$ cat src/rtl/fetch_queue.sv
// Instruction fetch queue: fetches sequential PCs from an async-read imem into a small FIFO.
// Define FETCH_QUEUE_BYPASS_EN to let an empty queue hand the current fetch straight to IF/ID.
module fetch_queue #(
    parameter int          DEPTH    = 4,
    parameter logic [31:0] RESET_PC = 32'h0000_0000
) (
    input  logic                     clk_i,
    input  logic                     rst_i,
    input  logic                     start_i,
    output logic [31:0]              imem_addr_o,
    input  logic [31:0]              imem_inst_i,
    input  logic                     redirect_i,
    input  logic [31:0]              redirect_pc_i,
    output logic                     deq_valid_o,
    input  logic                     deq_ready_i,
    output logic [31:0]              pc_o,
    output logic [31:0]              inst_o,
    output logic [$clog2(DEPTH):0]   count_o
);

    localparam int PW = $clog2(DEPTH);
    localparam int CW = PW + 1;
    localparam logic [CW-1:0] FULL_COUNT = CW'(DEPTH);

    logic [31:0]   fetch_pc;
    logic [PW-1:0] head;
    logic [PW-1:0] tail;
    logic [CW-1:0] count;
    logic [31:0]   pc_mem   [DEPTH];
    logic [31:0]   inst_mem [DEPTH];

    logic empty;
    logic bypass;
    logic deq_fire;
    logic fetch_fire;
    logic push;
    logic pop;
    logic [1:0] unused_redirect_bits;

    assign imem_addr_o          = fetch_pc;
    assign count_o              = count;
    assign unused_redirect_bits = redirect_pc_i[1:0];

    always_comb begin
        empty = (count == '0);
`ifdef FETCH_QUEUE_BYPASS_EN
        bypass = empty & start_i & ~redirect_i;
`else
        bypass = 1'b0;
`endif
        deq_valid_o = (~empty & ~redirect_i) | bypass;
        deq_fire    = deq_valid_o & deq_ready_i;
        fetch_fire  = start_i & ~redirect_i & ((count < FULL_COUNT) | deq_fire);
        // A bypassed fetch that is accepted immediately never occupies a slot.
        push        = fetch_fire & ~(bypass & deq_ready_i);
        pop         = deq_fire & ~empty;
    end

    always_comb begin
        pc_o   = 32'h0;
        inst_o = 32'h0;
        if (!empty) begin
            pc_o   = pc_mem[head];
            inst_o = inst_mem[head];
        end else if (bypass) begin
            pc_o   = fetch_pc;
            inst_o = imem_inst_i;
        end
    end

    // Reset beats redirect, which beats any push/pop in the same cycle.
    always_ff @(posedge clk_i) begin
        if (rst_i) begin
            fetch_pc <= RESET_PC;
            head     <= '0;
            tail     <= '0;
            count    <= '0;
        end else if (redirect_i) begin
            fetch_pc <= {redirect_pc_i[31:2], 2'b00};
            head     <= '0;
            tail     <= '0;
            count    <= '0;
        end else begin
            if (fetch_fire) begin
                fetch_pc <= fetch_pc + 32'd4;
            end
            if (push) begin
                tail <= tail + 1'b1;
            end
            if (pop) begin
                head <= head + 1'b1;
            end
            case ({push, pop})
                2'b10:   count <= count + 1'b1;
                2'b01:   count <= count - 1'b1;
                default: count <= count;
            endcase
        end
    end

    always_ff @(posedge clk_i) begin
        if (push && !rst_i) begin
            pc_mem[tail]   <= fetch_pc;
            inst_mem[tail] <= imem_inst_i;
        end
    end

endmodule
$ cat config.mk
export PLATFORM = asap7
export DESIGN_NAME = fetch_queue
export DESIGN_NICKNAME = d
export VERILOG_FILES = /design/src/rtl/fetch_queue.sv
export SDC_FILE = /design/constraint.sdc
export NUM_CORES = 1
export LEC_CHECK = 0
export BUFFER_PORTS_ARGS = -buffer_cell BUFx2_ASAP7_75t_R
export CORE_MARGIN = 0.75
export CORE_UTILIZATION = 40
export CORNER = TC
export DETAILED_ROUTE_END_ITERATION = 10
export PLACE_DENSITY = 0.64
export SLEW_MARGIN = 20
export SYNTH_ARGS = -nofsm -noshare
export SYNTH_HDL_FRONTEND = slang
export SYNTH_SLANG_ARGS = --single-unit
export TNS_END_PERCENT = 50
$ cat constraint.sdc
# times in ps, capacitances in fF
create_clock -name clk_i -period 560 [get_ports clk_i]
set_input_delay 112 -clock clk_i [delete_from_list [all_inputs] [get_ports clk_i]]
set_output_delay 112 -clock clk_i [all_outputs]
set_load 2 [all_outputs]
Word-level counts from Yosys, hierarchy flattened
Memories as Yosys holds them, arrays and structs flattened. A register that Yosys moved wholly into a read port is not among the register bits.
Cells that the tools add are included.
{ "classes": {"n_addsub": 5, "n_lt_le_gt_ge": 1, "n_eq_ne": 2, "muxes": 11, "n_bitwise": 8, "n_reduce_logical": 6} }
{ "op_table": {"columns": ["operator", "count"], "rows": [
  ["$mux 32", 4],
  ["$add 32x3->32 const B", 1],
  ["$mux 2", 4],
  ["$pmux 3 s2", 1],
  ["$and 1x1->1", 5],
  ["$add 2x1->2 const B", 2],
  ["$reduce_bool 2->1", 2],
  ["$add 3x1->3 const B", 1],
  ["$logic_not 3->1", 1],
  ["$lt 3x3->1 const B", 1],
  ["$sub 3x1->3 const B", 1],
  ["$eq 2x1->1 const B", 1],
  ["$eq 2x2->1 const B", 1],
  ["$mux 1", 2],
  ["$not 1->1", 2],
  ["$reduce_or 2->1", 1],
  ["$logic_and 1x1->1", 1],
  ["$logic_not 1->1", 1],
  ["$or 1x1->1", 1]
]} }
{ "word_totals": {"reg_bits": 39, "ramBits": 256, "input_bits": 69, "output_inout_bits": 100, "wordCells": 40, "memories": 2} }
{ "mem_list": {"columns": ["memory", "depth", "width", "read_ports", "rd_ports_with_merged_regs", "wr", "line", "text"], "rows": [
  ["inst_mem", 4, 32, 1, 1, 1, "30", "logic [31:0] inst_mem [DEPTH];"],
  ["pc_mem", 4, 32, 1, 1, 1, "29", "logic [31:0] pc_mem [DEPTH];"]
]} }

Longest topological paths before layout
Gate-level depths: netlist of the first run.
{ "depth": {"word_depth": 9, "ltp_mapped": 9, "mapped_depth_nobuf": 5} }

Worst setup path after synthesis of the first run
OpenSTA, ideal clock, no wires.
{ "synth_timing": {"path_kind": "input-to-reg", "startpoint": "in rst_i", "endpoint": "mem inst_mem[2][11]", "setup_time_ps": 20.0, "arrival_ps": 332.1, "t_required_ps": 540.0, "path_slack_ps": 207.9, "cell_stages": 8, "n_path_buf": 3, "cell_sequence": "BUFx2 > NOR2x1 > AND2x2 > AND3x1 > BUFx2 > BUFx2 > AND2x2 > AO21x1"} }
{ "synth_between": {"elab_chain_len": 4} }
{ "synth_lines": {"columns": ["item", "line", "text"], "rows": [
  ["from (decl)", "8", "input logic rst_i,"],
  ["$logic_not 1->1", "102", "if (push && !rst_i) begin"],
  ["$logic_and 1x1->1", "102", null],
  ["$mux 1", "102", null],
  ["$mux 1 (not written as such)", "104", "inst_mem[tail] <= imem_inst_i;"],
  ["to (decl)", "30", null]
]} }
No other way between the ends.

==> results of run 1 <==
cell type report:
type                            instances  area (µm²)  area share, %
Clock buffer                           27        6.82           3.17
Clock inverter                          5       0.787          0.366
Inverter                              164        7.19           3.34
Multi-Input combinational cell       1004        97.6           45.4
Sequential cell                       287        83.7           38.9
Tap cell                              164        4.78           2.22
Tie cell                                4       0.175         0.0813
Timing Repair Buffer                  181        14.1           6.53
sequential cells by signal, indices dropped and copies added (netlist names), named ones only:
signal	count
count_o	3
head	2
imem_addr_o	30
inst_mem	128
pc_mem	120
tail	2
cell usage after synthesis (all sizes together):
| cell type | number | share of area (%) |
|---|---|---|
| DFFHQN | 287 | 42 |
| NAND2 | 259 | 11 |
| OA21 | 189 | 9.7 |
| INV | 164 | 3.6 |
| BUF | 146 | 5.4 |
| AO21 | 136 | 6.0 |
| OA211 | 127 | 7.4 |
| NOR2 | 88 | 3.9 |
| AND2 | 80 | 3.5 |
| OR3 | 19 | 0.84 |
| AO22 | 18 | 1.2 |
| AO32 | 18 | 1.1 |
| OR4 | 16 | 0.82 |
| XNOR2 | 13 | 1.1 |
| AND3 | 12 | 0.53 |
| OAI21 | 9 | 0.53 |
| OR2 | 8 | 0.35 |
| OR5 | 6 | 0.35 |
| AND5 | 1 | 0.059 |
| AO221 | 1 | 0.073 |
| AOI21 | 1 | 0.059 |
| NAND3 | 1 | 0.080 |
| OAI22 | 1 | 0.073 |
| TIELO | 1 | 0.022 |
| XOR2 | 1 | 0.080 |
cell usage in the layout (no fill, tap or decap), types with 4 or more instances in the layout:
cell type,instances
NAND2x1,259
AO32x1,18
INVx1,163
OR5x1,6
AO22x1,18
OR2x2,8
AND3x1,12
BUFx2,166
NOR2x1,88
OR4x1,16
OAI21x1,9
BUFx16f,16
AND2x2,80
OA211x2,127
AO21x1,136
BUFx6f,8
OA21x2,189
TIELOx1,4
DFFHQNx1,285
BUFx3,10
XNOR2x2,11
OR3x1,18
cells by family (layout without fill, tap and decap cells):
kind of cell    after synthesis  count (layout)  synth area share (%)
buf+inv                     310             377                  9.02
other cells                   1               4                0.0219
simple gates                490             490                  21.8
xor+xnor                     14              14                  1.14
compound gates              500             500                  26.1
flops                       287             287                  42.0
how the worst max path moves through the flow:
stage	from	slack (ps)	end
floorplan	rst_i	208	inst_mem[2][11]
global placement	deq_ready_i	136	inst_mem[2][5]
detailed placement	deq_ready_i	133	inst_mem[2][2]
CTS	register	67	pc_o[21]
global route	register	52	pc_o[21]
finish	register	70	inst_o[4]
through the flow:
stage / instances / setup WS, ps
6_report: 1836 / 70.2
5_1_grt: 1836 / 52.1
4_1_cts: 1836 / 66.7
3_5_place_dp: 1804 / 133
3_3_place_gp: 1804 / 136
2_1_floorplan: 1605 / 208
where the power goes:
part | total (mW) | switching [mW] | internal [mW]
clock | 0.484 | 0.225 | 0.259
combinational | 0.294 | 0.110 | 0.184
sequential | 0.818 | 0.0699 | 0.748
total | 1.60 | 0.405 | 1.19
metal layers:
layer	global-route usage, %	up-vias	routed length, µm
M1	-	5382	-
M2	21.5	7332	1770
M3	18.1	637	1990
M4	2.00	116	345
M5	1.51	0	93
M6	0	0	0
M7	0	-	0
worst max-delay path, cell delays in order, from the launching register on:
cell	delay [ps]
DFFHQNx3	78
BUFx10	42
OA211x2	69
OA21x2	27
BUFx2	22
==> metrics.md, run 1 <==
| Metric | Value |
|---|---|
| Status | finished clean |
| Grt ovf | 0 |
| Syn Inst Count | 1602 |
| Antenna Nets Post-Route | 0 |
| Root buffer cell | BUFx8 |
| Synth Warn # | 1 |
| Per-cell routed wire length | 2.29 µm |
| Power per cell area | 7420 mW/mm² |
| R2r startpoint | count_o[2] |
| VDD IR max | 2690 µV |
| Final TNS setup | 0 ps |
| Worst Skew | 9.17 ps |
| Antenna diodes | 0 |
| IO Port Bufs | 162 |
| Clock Tree Buf Depth | 3 |
| IO Count | 169 |
| Tmin final | 490 ps |
| Largest fanout on the critical path | 116 |
| Post-synth cell types | 29 |
| Global-route wire length before repair | 6.47 mm |
| Worst Hold Launch | imem_inst_i[5] |
| Design area | 215 µm² |
| Chip height | 23.8 µm |
| Startpoint types | register |
| Setup Viol. Count Final | 0 |
| Max-cap viol count | 0 |
| Syn Area/Cell | 0.124 µm² |
| Die Area | 567 µm² |
| Core Area | 494 µm² |
| Pins Over Slew Limit | 0 |
| Critical Path AT | 378 ps |
| Hold crit path type | in -> reg |
| Placed wire-length estimate | 2.57 mm |
| Vias per cell | 7.33 |
| Reg2reg setup slack | 165 ps |
| Max-Slew Margin vs Limit | 28.1% |
| Clock sink total | 287 |
| Routed WL | 4.20 mm |
| Tot Pwr | 1.60 mW |
| Leakage | 203 nW |
| Final core utilization | 43.6% |
| Vias in the first global route | 12400 |
| CTS H-tree depth | 1 |
| Number of synthesized register bits | 287 |
| Initial core utilization | 40.4% |
| Hold Fails Final Rpt | 0 |
| Final net count | 1729 |
| Worst Setup End Kind | output pin |
| Drt pass-1 iters | 4 |
| Fmax | 2040 MHz |
| Hold-fix buffers at CTS | 0 |
| Share of layout cells above drive strength 1 | 37.9% |
| Largest net degree at the start of global routing | 117 |
| Cell row count | 82 |
| Worst Tran Pin Value | 230 ps |
| Critical path class | reg -> out |
| Hold depth | 2 |
| Clock-pin slew on the worst setup and hold paths | 21 ps |
| Reg2reg path depth | 5 |
| Post_cts resized | 0 |
| Fillers | 2472 |
| RSZ-0062 raised after global routing | no |
| Fin crit share | 87.5% |
| Num CTS Buffers | 18 |
| Total track usage | 8.88% |
| Crit path required time | 448 ps |
| Routability cong. | 0.547 |
| Worst Hold End | inst_mem[0][5] |
| CTS tree | built |
| Die Wd | 23.8 µm |
| Critical R2R Capture | pc_mem[3][24] |
| Worst-skew pair later-pin latency | 89 ps |
| DR iter-0 viols | 247 |
| Worst hold slack | 47.6 ps |
| Via Count | 13500 |
| Area Growth Syn to Fin | 7.95% |
| Synthesized cell area | 199 µm² |
| Sequential cell area fraction in the yosys report | 42.0% |
| Placed inst area | 208 µm² |
| Post-CTS setup buffer count | 0 |
| DRC | 0 |
(Power assumes the default switching activity.)
==> run 2: changes to the inputs <==
--- a/config.mk
+++ b/config.mk
@@ -10,6 +10,7 @@
 export CORE_UTILIZATION = 40
 export CORNER = TC
 export DETAILED_ROUTE_END_ITERATION = 10
+export GPL_TIMING_DRIVEN = 0
 export PLACE_DENSITY = 0.64
 export SLEW_MARGIN = 20
 export SYNTH_ARGS = -nofsm -noshare
==> metrics.md, run 2 (synthesis results as in run 1) <==
| Metric | Value |
|---|---|
| Worst-skew pair later-pin latency | 90 ps |
| Share of layout cells above drive strength 1 | 42.0% |
| Die Area | 567 µm² |
| Commonest non-fill, non-tap cell in the layout | BUFx2 |
| Worst Skew | 9.88 ps |
| VDD IR max | 2710 µV |
| Status | finished clean |
| Antenna diodes | 0 |
| Routed WL | 4.82 mm |
| Design area | 224 µm² |
| Top reg by flops | inst_mem |
| Fin crit share | 93.6% |
| Core Area | 494 µm² |
| P_int | 1.21 mW |
| Vias per cell | 7.43 |
| Post-CTS setup buffer count | 0 |
| Most frequent cells in the layout | BUFx2, DFFHQNx1, NAND2x1 |
| Leakage | 216 nW |
| Post_cts resized | 0 |
| Power per cell area | 7260 mW/mm² |
| Clock sink total | 287 |
| DR iter-0 viols | 251 |
| Startpoint types | register |
| Critical path class | reg -> out |
| Per-cell routed wire length | 2.46 µm |
| Initial core utilization | 40.4% |
| Antenna Nets Post-Route | 0 |
| Pins Over Slew Limit | 0 |
| Critical Path AT | 412 ps |
| CTS H-tree depth | 1 |
| Psw | 0.409 mW |
| Largest net degree at the start of global routing | 23 |
| Placed inst area | 216 µm² |
| Grt ovf | 0 |
| Setup Viol. Count Final | 0 |
| Final net count | 1855 |
| Sequential Power Share | 50.0% |
| Total track usage | 10.1% |
| Largest fanout on the critical path | 10 |
| Reg2reg path depth | 9 |
| Worst Tran Pin Value | 134 ps |
| Switching Fraction | 25.2% |
| Area Growth Syn to Fin | 12.2% |
| Clock Tree Buf Depth | 3 |
| Die Wd | 23.8 µm |
| Placed wire-length estimate | 3.47 mm |
| CTS tree | built |
| IO Count | 169 |
| Reg2reg setup slack | 209 ps |
| Clock share of power | 30.6% |
| DRC | 0 |
| Worst Hold Launch | imem_inst_i[30] |
| Max-Slew Margin vs Limit | 58.0% |
| Max reg flops | 128 |
| Hold Fails Final Rpt | 0 |
| Via Count | 14600 |
| IO Port Bufs | 161 |
| Final TNS setup | 0 ps |
| Vias in the first global route | 13100 |
| Hold depth | 2 |
| Root buffer cell | BUFx8 |
| Max-cap viol count | 0 |
| Global-route wire length before repair | 7.18 mm |
| Fmax | 1910 MHz |
| Tmin final | 524 ps |
| Worst Hold End | inst_mem[0][30] |
| R2r startpoint | count_o[2] |
| RSZ-0062 raised after global routing | no |
| Hold-fix buffers at CTS | 0 |
| Routability cong. | 0.562 |
| Critical R2R Capture | pc_mem[1][25] |
| Worst Setup End Kind | output pin |
| Drt pass-1 iters | 6 |
| Crit path required time | 448 ps |
| Hold crit path type | in -> reg |
| Tot Pwr | 1.62 mW |
| Num CTS Buffers | 18 |
| Clock-pin slew on the worst setup and hold paths | 16 ps |
| Combinational Power Share | 19.3% |
| Cell row count | 82 |
| Chip height | 23.8 µm |
[run 2: worst max-delay path, cell delays in order, from the launching register on]
cell and delay [ps]:
DFFHQNx1 100, INVx1 72, BUFx2 54, OA211x2 46, OA21x2 25, BUFx2 22
[run 2: final cells by class]
class | instances | area, µm²
fillers | 2504 | 270
multi-input cells | 1004 | 97.6
flip-flops and latches | 287 | 83.7
repair buffers | 161 | 11.7
plain buffers | 146 | 10.8
clock buffers | 29 | 7.36
inverters | 164 | 7.17
well taps | 164 | 4.78
clock inverters | 3 | 0.219
tie cells | 4 | 0.175
[run 2: worst max-delay path by stage]
stage,start,slack [ps],to,depth (start not counted)
floorplan,rst_i,208,inst_mem[2][11],8
detailed placement,register,130,pc_o[21],5
CTS,register,36,pc_o[21],5
finish,register,36,pc_o[21],5
global placement,register,130,pc_o[21],5
global route,register,23,pc_o[21],5
[run 2: routing by layer]
metal / GRT usage [%] / vias up / wire length [µm]
M7: 0 / - / 0
M6: 0 / 0 / 0
M5: 1.42 / 0 / 112
M4: 2.28 / 128 / 438
M3: 20.3 / 833 / 2260
M2: 24.9 / 7972 / 2010
M1: - / 5636 / -
[run 2: stage by stage]
step | worst slack [ps] | hold WS (ps) | utilization [%] | std cells
final | 35.6 | 48.2 | 45.3 | 1962
after global routing | 22.9 | 46.3 | 45.3 | 1962
after CTS | 36.1 | 46.3 | 45.3 | 1962
after detailed placement | 130 | 64.8 | 43.7 | 1930
after global placement | 130 | 64.8 | 43.7 | 1930
after floorplan | 208 | 63.6 | - | 1605
[run 2: power groups by stage]
stage                     Combinational (mW)  Sequential, mW  Clock, mW
after floorplan                        0.265           0.827          0
after global placement                 0.311           0.831          0
final                                  0.314           0.812      0.497
after detailed placement               0.312           0.832          0
after CTS                              0.314           0.813      0.500
after global routing                   0.330           0.816      0.516
==> run 3: changes to the inputs <==
--- a/config.mk
+++ b/config.mk
@@ -7,11 +7,11 @@
 export LEC_CHECK = 0
 export BUFFER_PORTS_ARGS = -buffer_cell BUFx2_ASAP7_75t_R
 export CORE_MARGIN = 0.75
-export CORE_UTILIZATION = 40
+export CORE_UTILIZATION = 45
 export CORNER = TC
 export DETAILED_ROUTE_END_ITERATION = 10
 export GPL_TIMING_DRIVEN = 0
-export PLACE_DENSITY = 0.64
+export PLACE_DENSITY = 0.7
 export SLEW_MARGIN = 20
 export SYNTH_ARGS = -nofsm -noshare
 export SYNTH_HDL_FRONTEND = slang
==> constraint.sdc (replaced) <==
# times in ps, capacitances in fF
create_clock -name clk_i -period 635 [get_ports clk_i]
set_input_delay 127 -clock clk_i [delete_from_list [all_inputs] [get_ports clk_i]]
set_output_delay 127 -clock clk_i [all_outputs]
set_load 2 [all_outputs]
==> metrics.md, run 3 (synthesis results as in run 1) <==
| Metric | Value |
|---|---|
| CTS H-tree depth | 2 |
| Fmax | 1840 MHz |
| Drt pass-1 iters | 4 |
| Critical Path AT | 415 ps |
| Chip height | 22.5 µm |
| Crit path required time | 508 ps |
| Global-route wire length before repair | 7.14 mm |
| CTS tree | built |
| Crit path cell chain | INVx1 > BUFx2 > OA211x2 > OA21x2 > BUFx2 |
| Clock-pin slew on the worst setup and hold paths | 15 ps |
| Core Area | 437 µm² |
| VDD IR max | 2980 µV |
| Die Wd | 22.5 µm |
| Final TNS setup | 0 ps |
| GRT M3 Usage | 21.8% |
| Switching Fraction | 24.8% |
| Placed inst area | 216 µm² |
| M4 GRT Util | 3.02% |
| Most frequent cells in the layout | BUFx2, DFFHQNx1, NAND2x1 |
| Hold-fix buffers at CTS | 0 |
| IO Port Bufs | 161 |
| Worst Tran Pin Value | 125 ps |
| Hold Fails Final Rpt | 0 |
| Tmin final | 542 ps |
| Root buffer cell | BUFx4 |
| Most used cell, CP | BUFx2 |
| DR iter-0 viols | 301 |
| Antenna diodes | 0 |
| Worst Skew | 7.88 ps |
| Share of layout cells above drive strength 1 | 43.0% |
| Antenna Nets Post-Route | 0 |
| Fin crit share | 85.4% |
| Leakage | 216 nW |
| Status | finished clean |
| Clock share of power | 31.3% |
| Post_cts resized | 0 |
| Via Count | 14700 |
| Setup Viol. Count Final | 0 |
| Max-cap viol count | 0 |
| Die Area | 508 µm² |
| Max reg flops | 128 |
| Routability cong. | 0.568 |
| Final net count | 1874 |
| Placed wire-length estimate | 3.36 mm |
| Vias per cell | 7.41 |
| Startpoint types | register |
| Critical path class | reg -> out |
| Commonest non-fill, non-tap cell in the layout | BUFx2 |
| Max-Slew Margin vs Limit | 60.9% |
| Largest fanout on the critical path | 10 |
| Hold crit path type | in -> reg |
| Tot Pwr | 1.45 mW |
| Clock sink total | 287 |
| Gr busiest metal | M2 |
| Per-cell routed wire length | 2.38 µm |
| DRC | 0 |
| P_int | 1.09 mW |
| Grt ovf | 0 |
| Pins Over Slew Limit | 0 |
| Worst-skew pair later-pin latency | 99 ps |
| Combinational Power Share | 19.1% |
| Top reg by flops | inst_mem |
| Design area | 225 µm² |
| Num CTS Buffers | 37 |
| IO Count | 169 |
| Power per cell area | 6440 mW/mm² |
| Psw | 0.359 mW |
| Sequential Power Share | 49.6% |
| M2 Use GR | 27.0% |
| Initial core utilization | 45.6% |
| Total track usage | 11.1% |
| Clock Tree Buf Depth | 3 |
| Vias in the first global route | 13400 |
| Area Growth Syn to Fin | 12.7% |
| Critical Path Max Stage Delay | 98 ps |
| Cell row count | 77 |
| Largest net degree at the start of global routing | 12 |
| Crit path max-delay cell type | DFFHQNx1 |
| RSZ-0062 raised after global routing | no |
| Post-CTS setup buffer count | 0 |
| Routed WL | 4.72 mm |
| Worst Setup End Kind | output pin |
==> run 3: cell types whose count changed in the layout (fill, tap and decap cells not counted) <==
| cell | before | now |
|---|---|---|
| INVx3 | 3 | 2 |
| BUFx4 | 0 | 5 |
| BUFx16f | 16 | 0 |
| BUFx4f | 2 | 8 |
| BUFx24 | 1 | 0 |
| BUFx8 | 3 | 34 |
| BUFx2 | 303 | 309 |
==> run 3: worst max-delay path, delay by kind of cell, from the launching register on <==
kind	cells	cell delay (ps)
buffers and inverters	3	141
DFF	1	98
AOI/OAI and AO/OA	2	71
==> run 3: area by class of cell <==
cell class                 instances  area [µm²]
tie                                4       0.175
clock buffer                      60        8.86
sequential                       287        83.7
clock inverter                     2       0.146
fill                            2277         212
tap                              154        4.49
timing repair buffer             161        11.7
inverter                         164        7.17
buffer                           146        10.8
multi-input combinational       1004        97.6
==> run 3: metal layers <==
layer	wire length, µm	share of wire, %
M6	0	0
M2	1910	40
M3	2210	47
M4	474	10
M5	125	2.7
M7	0	0
==> run 3: metrics by stage <==
step           std cells  hold slack, ps  setup WS, ps  util [%]
2_1_floorplan       1605            63.6           268         -
3_3_place_gp        1920            64.8           200      49.4
3_5_place_dp        1920            65.0           199      49.4
4_1_cts             1982            47.8          88.4      51.4
5_1_grt             1982            43.1          73.9      51.4
6_report            1982            53.3          92.6      51.4
==> run 3: worst paths after layout <==
check	startpoint	endpoint	slack, ps	cells after the start
worst max-delay path	register	pc_o[20]	93	5
worst min-delay path	imem_inst_i[5]	inst_mem[1][5]	53	2
worst max register to register	count_o[2]	pc_mem[1][28]	291	9
worst min register to register	inst_mem[2][30]	inst_mem[2][30]	65	2
==> run 3: power groups by stage <==
stage | clock, mW | sequential, mW | combinational (mW)
6_report | 0.453 | 0.717 | 0.276
3_5_place_dp | 0 | 0.733 | 0.275
3_3_place_gp | 0 | 0.733 | 0.273
5_1_grt | 0.476 | 0.721 | 0.290
2_1_floorplan | 0 | 0.729 | 0.233
4_1_cts | 0.456 | 0.717 | 0.276
